### src/rtl/addr_decoding_prog.sv
// Program-memory window decoder: CS_P/offset are combinational; cs_p_q, offset_q, oob_err, hit_cnt are registered (1 cycle).
// No backpressure: every cycle's addr/addr_valid is consumed, hit_cnt saturates instead of wrapping.
module addr_decoding_prog #(
    parameter int                ADDR_W = 32,
    parameter logic [ADDR_W-1:0] INF    = 32'h0000_09F0,
    parameter logic [ADDR_W-1:0] SUP    = 32'h0000_1A13,
    parameter int                OFS_W  = 13,
    parameter int                CNT_W  = 16
) (
    input  logic              clk,
    input  logic              rst_n,
    input  logic [ADDR_W-1:0] addr,
    input  logic              addr_valid,
    input  logic              err_clr,
    output logic              CS_P,
    output logic              cs_p_q,
    output logic [OFS_W-1:0]  offset,
    output logic [OFS_W-1:0]  offset_q,
    output logic              oob_err,
    output logic [CNT_W-1:0]  hit_cnt
);

    localparam longint unsigned SPAN = 64'(SUP) - 64'(INF);

    generate
        if ((INF > SUP) || (SPAN >= (64'd1 << OFS_W))) begin : g_bad_window
            $error("addr_decoding_prog: window [INF,SUP] empty or wider than offset field");
        end
    endgenerate

    logic [OFS_W-1:0] rel;

    // Offset is only meaningful inside the window, so the truncated difference never aliases.
    assign CS_P   = (addr >= INF) && (addr <= SUP);
    assign rel    = OFS_W'(addr - INF);
    assign offset = CS_P ? rel : '0;

    always_ff @(posedge clk or negedge rst_n) begin
        if (!rst_n) begin
            cs_p_q   <= 1'b0;
            offset_q <= '0;
            oob_err  <= 1'b0;
            hit_cnt  <= '0;
        end else begin
            cs_p_q   <= CS_P & addr_valid;
            offset_q <= addr_valid ? offset : '0;
            if (err_clr) begin
                oob_err <= 1'b0;
                hit_cnt <= '0;
            end else if (addr_valid && !CS_P) begin
                oob_err <= 1'b1;
            end else if (addr_valid && (hit_cnt != '1)) begin
                hit_cnt <= hit_cnt + CNT_W'(1);
            end
        end
    end

endmodule

### config.mk
export PLATFORM = ihp-sg13g2
export DESIGN_NAME = addr_decoding_prog
export DESIGN_NICKNAME = d
export VERILOG_FILES = /design/src/rtl/addr_decoding_prog.sv
export SDC_FILE = /design/constraint.sdc
export NUM_CORES = 1
export LEC_CHECK = 0
export BUFFER_PORTS_ARGS = -buffer_cell sg13g2_buf_2
export CORE_UTILIZATION = 47
export DETAILED_ROUTE_END_ITERATION = 10
export PLACE_DENSITY = 0.79
export REMOVE_ABC_BUFFERS = 1
export SYNTH_ARGS = -nofsm -noshare
export SYNTH_HDL_FRONTEND = slang
export SYNTH_SLANG_ARGS = --single-unit
### constraint.sdc
create_clock -name clk -period 1.8 [get_ports clk]
set_input_delay 0.18 -clock clk [delete_from_list [all_inputs] [get_ports clk]]
set_output_delay 0.18 -clock clk [all_outputs]
set_load 0.005 [all_outputs]
==> results of run 1 <==
per-layer routing:
| layer | part of all wire (%) | GRT usage, % |
|---|---|---|
| Metal2 | 56 | 20.0 |
| Metal3 | 41 | 10.9 |
| Metal4 | 2.3 | 0 |
| Metal5 | 0.029 | 0 |
cell type report:
cell class                      count  area [µm²]  share of cell area [%]
Sequential cell                    31        1520                    38.2
Multi-Input combinational cell    141        1440                    36.3
Timing Repair Buffer               94         827                    20.8
Clock buffer                        9         131                    3.28
Inverter                           10        54.4                    1.37
Clock inverter                      1        5.44                   0.137
registers in the layout, indices dropped and copies added, names as in the netlist:
signal,count
hit_cnt,16
offset_q,13
cs_p_q,1
oob_err,1
how the worst max path moves through the flow:
stage            start                      end  slack [ps]  depth (start not counted)
6_report       addr[4]                offset[8]         300                          7
5_1_grt        addr[4]                offset[8]         130                          7
3_3_place_gp   addr[4]  hit_cnt[12]$_DFFE_PN0P_         260                          7
3_5_place_dp   addr[4]  hit_cnt[11]$_DFFE_PN0P_         210                          7
4_1_cts        addr[4]                offset[8]         290                          7
2_1_floorplan  addr[5]                offset[0]         220                          5
power by group through the flow:
stage | clock (mW) | sequential (mW) | combinational [mW]
after floorplan | 0 | 0.943 | 0.0204
after global placement | 0 | 0.942 | 0.0743
after detailed placement | 0 | 0.942 | 0.0763
after CTS | 0.348 | 0.932 | 0.0770
after global routing | 0.383 | 0.931 | 0.0851
final | 0.337 | 0.932 | 0.0771
stage by stage:
step	cells	hold WS (ps)	utilization, %	setup WS (ps)
after floorplan	182	233	-	217
final	286	120	62.2	299
after global placement	276	273	60.0	259
after global routing	286	100	62.2	134
after CTS	286	110	62.2	287
after detailed placement	276	278	60.0	207
cells by family (layout without fill, tap and decap cells):
kind of cell | after synthesis | in the layout | share of synthesized area, %
DFF | 31 | 31 | 49.2
xor gates and xnor gates | 6 | 6 | 2.82
buffers and inverters | 19 | 114 | 4.00
and+or+nand+nor | 108 | 108 | 33.2
muxes | 8 | 8 | 4.71
AOI/OAI and AO/OA | 19 | 19 | 6.06
placed cells by master, fill, tap and decap left out, types with 9 or more instances in the layout:
cell       n
buf_4      9
dfrbpq_1  31
and2_1    15
nand3_1   12
nor3_1    11
buf_2     80
nor2_1    22
nor2b_1   10
buf_1     14
inv_1     11
worst register-to-register path, stage delays in order, from the launching register on:
cell and delay, ps:
dfrbpq_1 240, and4_1 230, and4_1 240, nand3_1 220, nor3_1 170, mux2_1 190
==> run metrics, run 1 <==
GPL Wtd Cong 0.578; endpoints failing setup 0; CP Cell Sequence buf_2 > nand4_1 > a221oi_1 > nand4_1 > buf_1 > nor2_1 > buf_2; Yosys top cell area share 49.2%; vias in the first global route 1694; Cell Pwr Density 338 nW/µm²; share of cells above drive strength 1 31.1%; IO Port Bufs 80; register area share after synthesis 49.2%; Root Buffer Master buf_4; DRT Metal2 WL 3940 µm; CP top delay family simple AND/OR/NAND/NOR gates; most common cell in the netlist dfrbpq_1; Sequential Power Share 69.2%; Routed Antenna Nets 0; Sinks on Clock Net 31; CTS max path bufs 2; switch share 14.7%; Clock power frac 25.0%; peak supply drop 0.00454 V; R2R depth 5; Worst Hold Endpoint offset_q[1]$_DFF_PN0_; Final TNS setup 0 ps; clk_skew 3.97 ps; arrival time at the worst endpoint 1320 ps; CP peak stage delay 280 ps; Worst R2R Setup Slack 390 ps; Worst-Skew Late Latency 220 ps; RSZ-0062 raised after global routing false; # resized after CTS 0; required time at the worst-slack endpoint 1620 ps; CP Capture Type output port; placed cell areas 3840 µm²; min Tclk post-route 1500 ps; Mapped Cells 191; synth top area cells dfrbpq_1 49%, nor2_1 5.2%, mux2_1 4.7%; Cell Int Power 1.15 mW; WL final 7000 µm; Die H 116 µm; gr usage total 7.40%; slowest cell on the critical path a221oi_1; TritonCTS clock tree done; global route overflow 0; Hold Crit Class input port to register; Initial Utilization 48.2%; max cap viols 0; vias after detailed routing 1653; Fillers 353; Comb power frac 5.7%; WL Metal4 159 µm; DR DRC count 0; pins over their fanout limit 0; Mapped Area 3080 µm²; Hold Buf Count CTS 0; register bit total from synthesis 31; Fmax achieved 666 MHz; hold_sp addr[1]; Unique masters post-synth 23; FF-to-FF End hit_cnt[13]$_DFFE_PN0P_; CTS Buf Count 9; most frequent cells after synthesis 31 x dfrbpq_1, 22 x nor2_1, 15 x and2_1, 12 x nand3_1, 11 x nor3_1; antenna violations before repair 0; global-route wire length before repair 11100 µm; Mean Syn Cell Area 16.1 µm²; worst r2r src hit_cnt[1]$_DFFE_PN0P_; Synth Flop Type dfrbpq_1; worst-path fanout max 8; detailed router's first-iteration violation count 108; Worst-path clk slew 30 ps; DP HPWL 5650 µm; Total Nets Final 323; Antenna Cells 0; Final Hold Viols 0; I/O pin total 81; Yosys warning total 1; most area-hungry cell type in the Yosys netlist dfrbpq_1; H-tree levels 3; chip width 116 µm; Worst slew margin 88.4%; standard-cell row count 21; largest net degree at the start of global routing 9; Psw 0.197 mW; worst path bufs/invs 3; drt pass-1 iters 4; Core ar. 6400 µm²; Metal3 WL 2890 µm; wire length per cell 24.5 µm; Slew @ Worst Pin 290 ps; Max Slew Vio Count 0; crit path kind input port to output port; DIE AREA 13500 µm²; Via density 5.78; Setup Fix Bufs, Post-CTS 0; Non-Filler Cell Area, Final 3980 µm²; status finished, final reports clean; Worst Setup Start Kind input port; Hold Crit Depth 2; # Taps 0; Design Power 1.35 mW; Layout area overhead 29.0%; Tcrit/Tclk final 83.4%; Pleak 169 nW
Power figures use the tool's default switching activity.
==> inputs of run 2 (changes only) <==
--- a/config.mk
+++ b/config.mk
@@ -6,9 +6,9 @@
 export NUM_CORES = 1
 export LEC_CHECK = 0
 export BUFFER_PORTS_ARGS = -buffer_cell sg13g2_buf_2
-export CORE_UTILIZATION = 47
+export CORE_UTILIZATION = 44
 export DETAILED_ROUTE_END_ITERATION = 10
-export PLACE_DENSITY = 0.79
+export PLACE_DENSITY = 0.77
 export REMOVE_ABC_BUFFERS = 1
 export SYNTH_ARGS = -nofsm -noshare
 export SYNTH_HDL_FRONTEND = slang
==> constraint.sdc (replaced) <==
create_clock -name clk -period 1.3 [get_ports clk]
set_input_delay 0.13 -clock clk [delete_from_list [all_inputs] [get_ports clk]]
set_output_delay 0.13 -clock clk [all_outputs]
set_load 0.005 [all_outputs]
==> run metrics, run 2 (synthesis gave the netlist of run 1 again) <==
status finished, final reports clean; Worst slew margin 91.0%; Tcrit/Tclk final 93.9%; Root Buffer Master buf_4; wire length per cell 23.9 µm; share of cells above drive strength 1 32.9%; final worst slack 79.8 ps; Antenna Cells 0; Fillers 349; antenna violations before repair 0; Total Nets Final 356; Via density 5.59; DR DRC count 0; Psw 0.284 mW; detailed router's first-iteration violation count 149; Worst Setup Start Kind register; FF-to-FF End hit_cnt[7]$_DFFE_PN0P_; drt pass-1 iters 4; TritonCTS clock tree done; global route overflow 0; Sequential Power Share 68.3%; dpl ws -68.0 ps; CP Capture Type register; commonest non-fill, non-tap cell in the layout buf_2; Slew @ Worst Pin 227 ps; Worst R2R Setup Slack 80 ps; endpoints failing setup 0; CTS Buf Count 9; standard-cell row count 21; Hold Crit Class input port to register; crit path to hit_cnt[7]$_DFFE_PN0P_; GPL Wtd Cong 0.547; Layout area overhead 41.4%; slowest cell on the critical path and4_2; vias in the first global route 1806; DIE AREA 14100 µm²; Die H 119 µm; CTS max path bufs 2; max cap viols 0; Final Hold Viols 0; pins over their fanout limit 0; worst r2r src hit_cnt[3]$_DFFE_PN0P_; Sinks on Clock Net 31; Routed Antenna Nets 0; Worst-path clk slew 40 ps; Initial Utilization 46.8%; largest register by flop count hit_cnt; CP top delay family simple AND/OR/NAND/NOR gates; DP HPWL 6050 µm; required time at the worst-slack endpoint 1390 ps; IO Port Bufs 80; worst path bufs/invs 2; Comb power frac 6.6%; vias after detailed routing 1782; Fmax achieved 820 MHz; largest net degree at the start of global routing 9; min Tclk post-route 1220 ps; most used cell, CP buf_1; Largest register FFs 16; placed cell areas 4050 µm²; Clock power frac 25.1%; I/O pin total 81; largest registers hit_cnt (16), offset_q (13); Reg area 1520 µm²; worst-path fanout max 4; Worst-Skew Late Latency 220 ps; global-route wire length before repair 11900 µm; H-tree levels 3; Max Slew Vio Count 0; most frequent cells in the layout 80 x buf_2, 38 x buf_1, 31 x dfrbpq_1; gr usage total 7.62%; critical path depth in cells 7; clk_skew 5.48 ps; Core ar. 6590 µm²; Pleak 164 nW; Non-Filler Cell Area, Final 4360 µm²; CP peak stage delay 220 ps; Crit. Startpoint hit_cnt[3]$_DFFE_PN0P_; hold_sp addr[1]; # Taps 0; Inst Count DP 301; Cell Pwr Density 433 nW/µm²; area occupied by multi-input gates 1480 µm²; CP Cell Sequence and4_1 > and4_2 > nand3_1 > buf_1 > buf_1 > o21ai_1 > a21oi_1; WL final 7630 µm; switch share 15.0%; R2R depth 7; peak supply drop 0.00242 V; Cell Int Power 1.60 mW; arrival time at the worst endpoint 1310 ps; chip width 119 µm; crit path kind register to register; Post-Layout Cell Count 319
[run 2: layout make-up]
class	count	share of cell area (%)
Sequential cell	31	34.8
Multi-Input combinational cell	141	33.9
Timing Repair Buffer	127	26.8
Clock buffer	9	3.00
Inverter	10	1.37
Clock inverter	1	0.125
[run 2: timing repair]
item,4_1_cts,5_1_grt
gates cloned,0,0
setup buffers,1,7
gates resized for setup,0,14
pin swaps,0,6
hold buffers,0,0
setup endpoints to repair,6,23
[run 2: power by group through the flow]
| stage | clock [mW] | combinational [mW] | sequential (mW) |
|---|---|---|---|
| after global routing | 0.529 | 0.138 | 1.29 |
| after detailed placement | 0 | 0.112 | 1.30 |
| after floorplan | 0 | 0.0282 | 1.31 |
| after CTS | 0.489 | 0.113 | 1.29 |
| after global placement | 0 | 0.110 | 1.30 |
| final | 0.474 | 0.125 | 1.29 |
[run 2: how the worst min path moves through the flow]
| stage | endpoint | cells after the start |
|---|---|---|
| floorplan | hit_cnt[10]$_DFFE_PN0P_ | 1 |
| global placement | oob_err$_DFFE_PN0P_ | 2 |
| detailed placement | offset_q[1]$_DFF_PN0_ | 2 |
| CTS | offset_q[1]$_DFF_PN0_ | 2 |
| global route | offset_q[1]$_DFF_PN0_ | 2 |
| finish | offset_q[1]$_DFF_PN0_ | 2 |
[run 2: layer usage]
layer	vias up	global-route usage [%]	wire, µm
Metal4	0	0	148
Metal3	33	11.3	3170
Metal1	953	-	-
Metal5	-	0	0
Metal2	796	20.3	4320
[run 2: per-stage QoR]
stage / setup TNS (ps) / hold slack (ps) / power [mW] / utilization (%)
floorplan: -3570 / 183 / 1.33 / -
global placement: -119 / 282 / 1.41 / 61.5
detailed placement: -298 / 286 / 1.42 / 61.5
CTS: -30.1 / 57.8 / 1.89 / 63.7
global route: -69.8 / 47.5 / 1.96 / 66.2
finish: 0 / 67.4 / 1.89 / 66.2
==> inputs of run 3 (changes only) <==
--- a/config.mk
+++ b/config.mk
@@ -5,7 +5,9 @@
 export SDC_FILE = /design/constraint.sdc
 export NUM_CORES = 1
 export LEC_CHECK = 0
+export ABC_AREA = 1
 export BUFFER_PORTS_ARGS = -buffer_cell sg13g2_buf_2
+export CORE_MARGIN = 22
 export CORE_UTILIZATION = 44
 export DETAILED_ROUTE_END_ITERATION = 10
 export PLACE_DENSITY = 0.77
==> run metrics, run 3 <==
status finished, violations left; failing checks setup timing; CP Capture Type register; Cell Int Power 1.60 mW; H-tree levels 3; Psw 0.293 mW; worst r2r src hit_cnt[1]$_DFFE_PN0P_; DP HPWL 6380 µm; GPL Wtd Cong 0.613; Slew @ Worst Pin 238 ps; Hold Crit Depth 3; R2R depth 12; Core ar. 6550 µm²; # Taps 0; Worst Hold Endpoint offset_q[0]$_DFF_PN0_; Antenna Cells 0; max cap viols 0; Comb power frac 6.5%; commonest non-fill, non-tap cell in the layout buf_2; required time at the worst-slack endpoint 1400 ps; register area share after synthesis 50.0%; vias in the first global route 1768; Initial Utilization 46.3%; share of cells above drive strength 1 36.3%; switch share 15.5%; Pleak 160 nW; clk_skew 5.40 ps; peak supply drop 0.00728 V; register bit total from synthesis 31; Design Power 1.89 mW; synth top area cells dfrbpq_1 50%, nor2_1 11%, nand2_1 8.8%; min Tclk post-route 1510 ps; Layout area overhead 45.8%; Routed Antenna Nets 0; hold_sp addr[0]; Worst R2R Setup Slack -210 ps; global route overflow 0; worst path bufs/invs 1; Total Nets Final 395; Hold Crit Class input port to register; Worst slew margin 90.5%; final worst slack -214 ps; DIE AREA 16200 µm²; Root Buffer Master buf_4; FF-to-FF End hit_cnt[2]$_DFFE_PN0P_; Mean Syn Cell Area 14.0 µm²; arrival time at the worst endpoint 1620 ps; CP Cell Sequence nand2_2 > nor3_2 > nand4_1 > nor3_2 > nand4_1 > nor3_2 > nand3_1 > nand2_2 > nand2_2 > buf_2 > nand2_1 > nand2_1; CTS Buf Count 9; chip width 127 µm; slowest cell on the critical path dfrbpq_2; crit path kind register to register; Mapped Cells 217; TritonCTS clock tree done; I/O pin total 81; Max Slew Vio Count 0; standard-cell row count 21; Final TNS setup -3170 ps; Sinks on Clock Net 31; CP top delay family simple AND/OR/NAND/NOR gates; Cell Pwr Density 428 nW/µm²; most area-hungry cell type in the Yosys netlist dfrbpq_1; largest net degree at the start of global routing 9; worst-path fanout max 4; Fmax achieved 660 MHz; DR DRC count 0; Unique masters post-synth 21; Worst Setup Start Kind register; detailed router's first-iteration violation count 114; Largest register FFs 16; Tcrit/Tclk final 116%; drt pass-1 iters 4; most frequent cells in the layout 86 x buf_2, 48 x buf_1, 37 x nor2_1; WL final 8000 µm; endpoints failing setup 16; antenna violations before repair 0; Synth Flop Type dfrbpq_1; Final Hold Viols 0; Yosys warning total 1; Sequential Power Share 68.1%; largest register by flop count hit_cnt; CP peak stage delay 190 ps; Via density 5.04; Yosys top cell area share 50.0%; wire length per cell 22.3 µm; CTS max path bufs 2; most frequent cells after synthesis 46 x nor2_1, 37 x nand2_1, 31 x dfrbpq_1, 27 x inv_1, 17 x nand3_1; Worst-path clk slew 40 ps; Mapped Area 3040 µm²; most common cell in the netlist nor2_1; vias after detailed routing 1805; pins over their fanout limit 0; RSZ-0062 raised after global routing true; global-route wire length before repair 11900 µm; Clock power frac 25.4%; largest registers hit_cnt (16), offset_q (13); IO Port Bufs 80; Die H 127 µm; Worst-Skew Late Latency 220 ps; gr usage total 6.84%; Hold Buf Count CTS 0
==> run 3: metrics by stage <==
step           instances  setup WS, ps  area [µm²]  util, %  hold slack, ps
2_1_floorplan        209          -360        2970        -             186
3_3_place_gp         339         -81.6        4090     62.4             277
3_5_place_dp         339          -147        4090     62.4             285
4_1_cts              354          -147        4290     65.5            68.4
5_1_grt              358          -353        4430     67.6            76.8
6_report             358          -214        4430     67.6            83.3
==> run 3: timing repair <==
| item | in CTS | in global routing |
|---|---|---|
| setup buffers | 6 | 4 |
| endpoints found under the setup margin | 28 | 40 |
| pin swaps | 1 | 7 |
| gates resized for setup | 7 | 23 |
==> run 3: worst max path at each step <==
| stage | from | cells past startpoint | end | slack (ps) |
|---|---|---|---|---|
| floorplan | hit_cnt[0]$_DFFE_PN0P_ | 11 | hit_cnt[10]$_DFFE_PN0P_ | -360 |
| global placement | addr[5] | 15 | offset_q[5]$_DFF_PN0_ | -80 |
| detailed placement | hit_cnt[1]$_DFFE_PN0P_ | 12 | hit_cnt[1]$_DFFE_PN0P_ | -150 |
| CTS | hit_cnt[1]$_DFFE_PN0P_ | 12 | hit_cnt[1]$_DFFE_PN0P_ | -150 |
| global route | hit_cnt[1]$_DFFE_PN0P_ | 12 | hit_cnt[4]$_DFFE_PN0P_ | -350 |
| finish | hit_cnt[1]$_DFFE_PN0P_ | 12 | hit_cnt[2]$_DFFE_PN0P_ | -210 |
==> run 3: per-layer routing <==
layer / track usage [%] / share of wire, % / wire, µm / vias up
Metal1: - / - / - / 1001
Metal2: 16.8 / 50 / 3990 / 746
Metal3: 11.3 / 47 / 3770 / 56
Metal4: 0 / 3.0 / 242 / 2
Metal5: 0 / 0.050 / 4 / -
==> run 3: logic make-up (layout without fill, tap and decap cells) <==
group                     after synthesis  count (layout)  share of synthesized area (%)
buffers and inverters                  35             176                           7.05
xor gates and xnor gates                7               7                           3.35
AOI/OAI and AO/OA                       4               4                           1.19
and+or+nand+nor                       140             140                           38.4
DFF                                    31              31                           50.0
==> run 3: cell type report <==
type	instances	area [µm²]
clock buffer	9	131
inverter	27	149
timing repair buffer	139	1220
sequential	31	1520
clock inverter	1	5.44
fill	332	2120
multi-input combinational	151	1400
==> run 3: power groups by stage <==
stage	combinational [mW]	sequential (mW)	clock [mW]
floorplan	0.0330	1.31	0
global placement	0.109	1.30	0
detailed placement	0.113	1.30	0
CTS	0.115	1.29	0.490
global route	0.133	1.29	0.534
finish	0.122	1.29	0.482
==> run 3: tightest hold or removal path, stage by stage <==
cell and delay (ps):
buf_2 60, inv_1 50, nor2_1 40
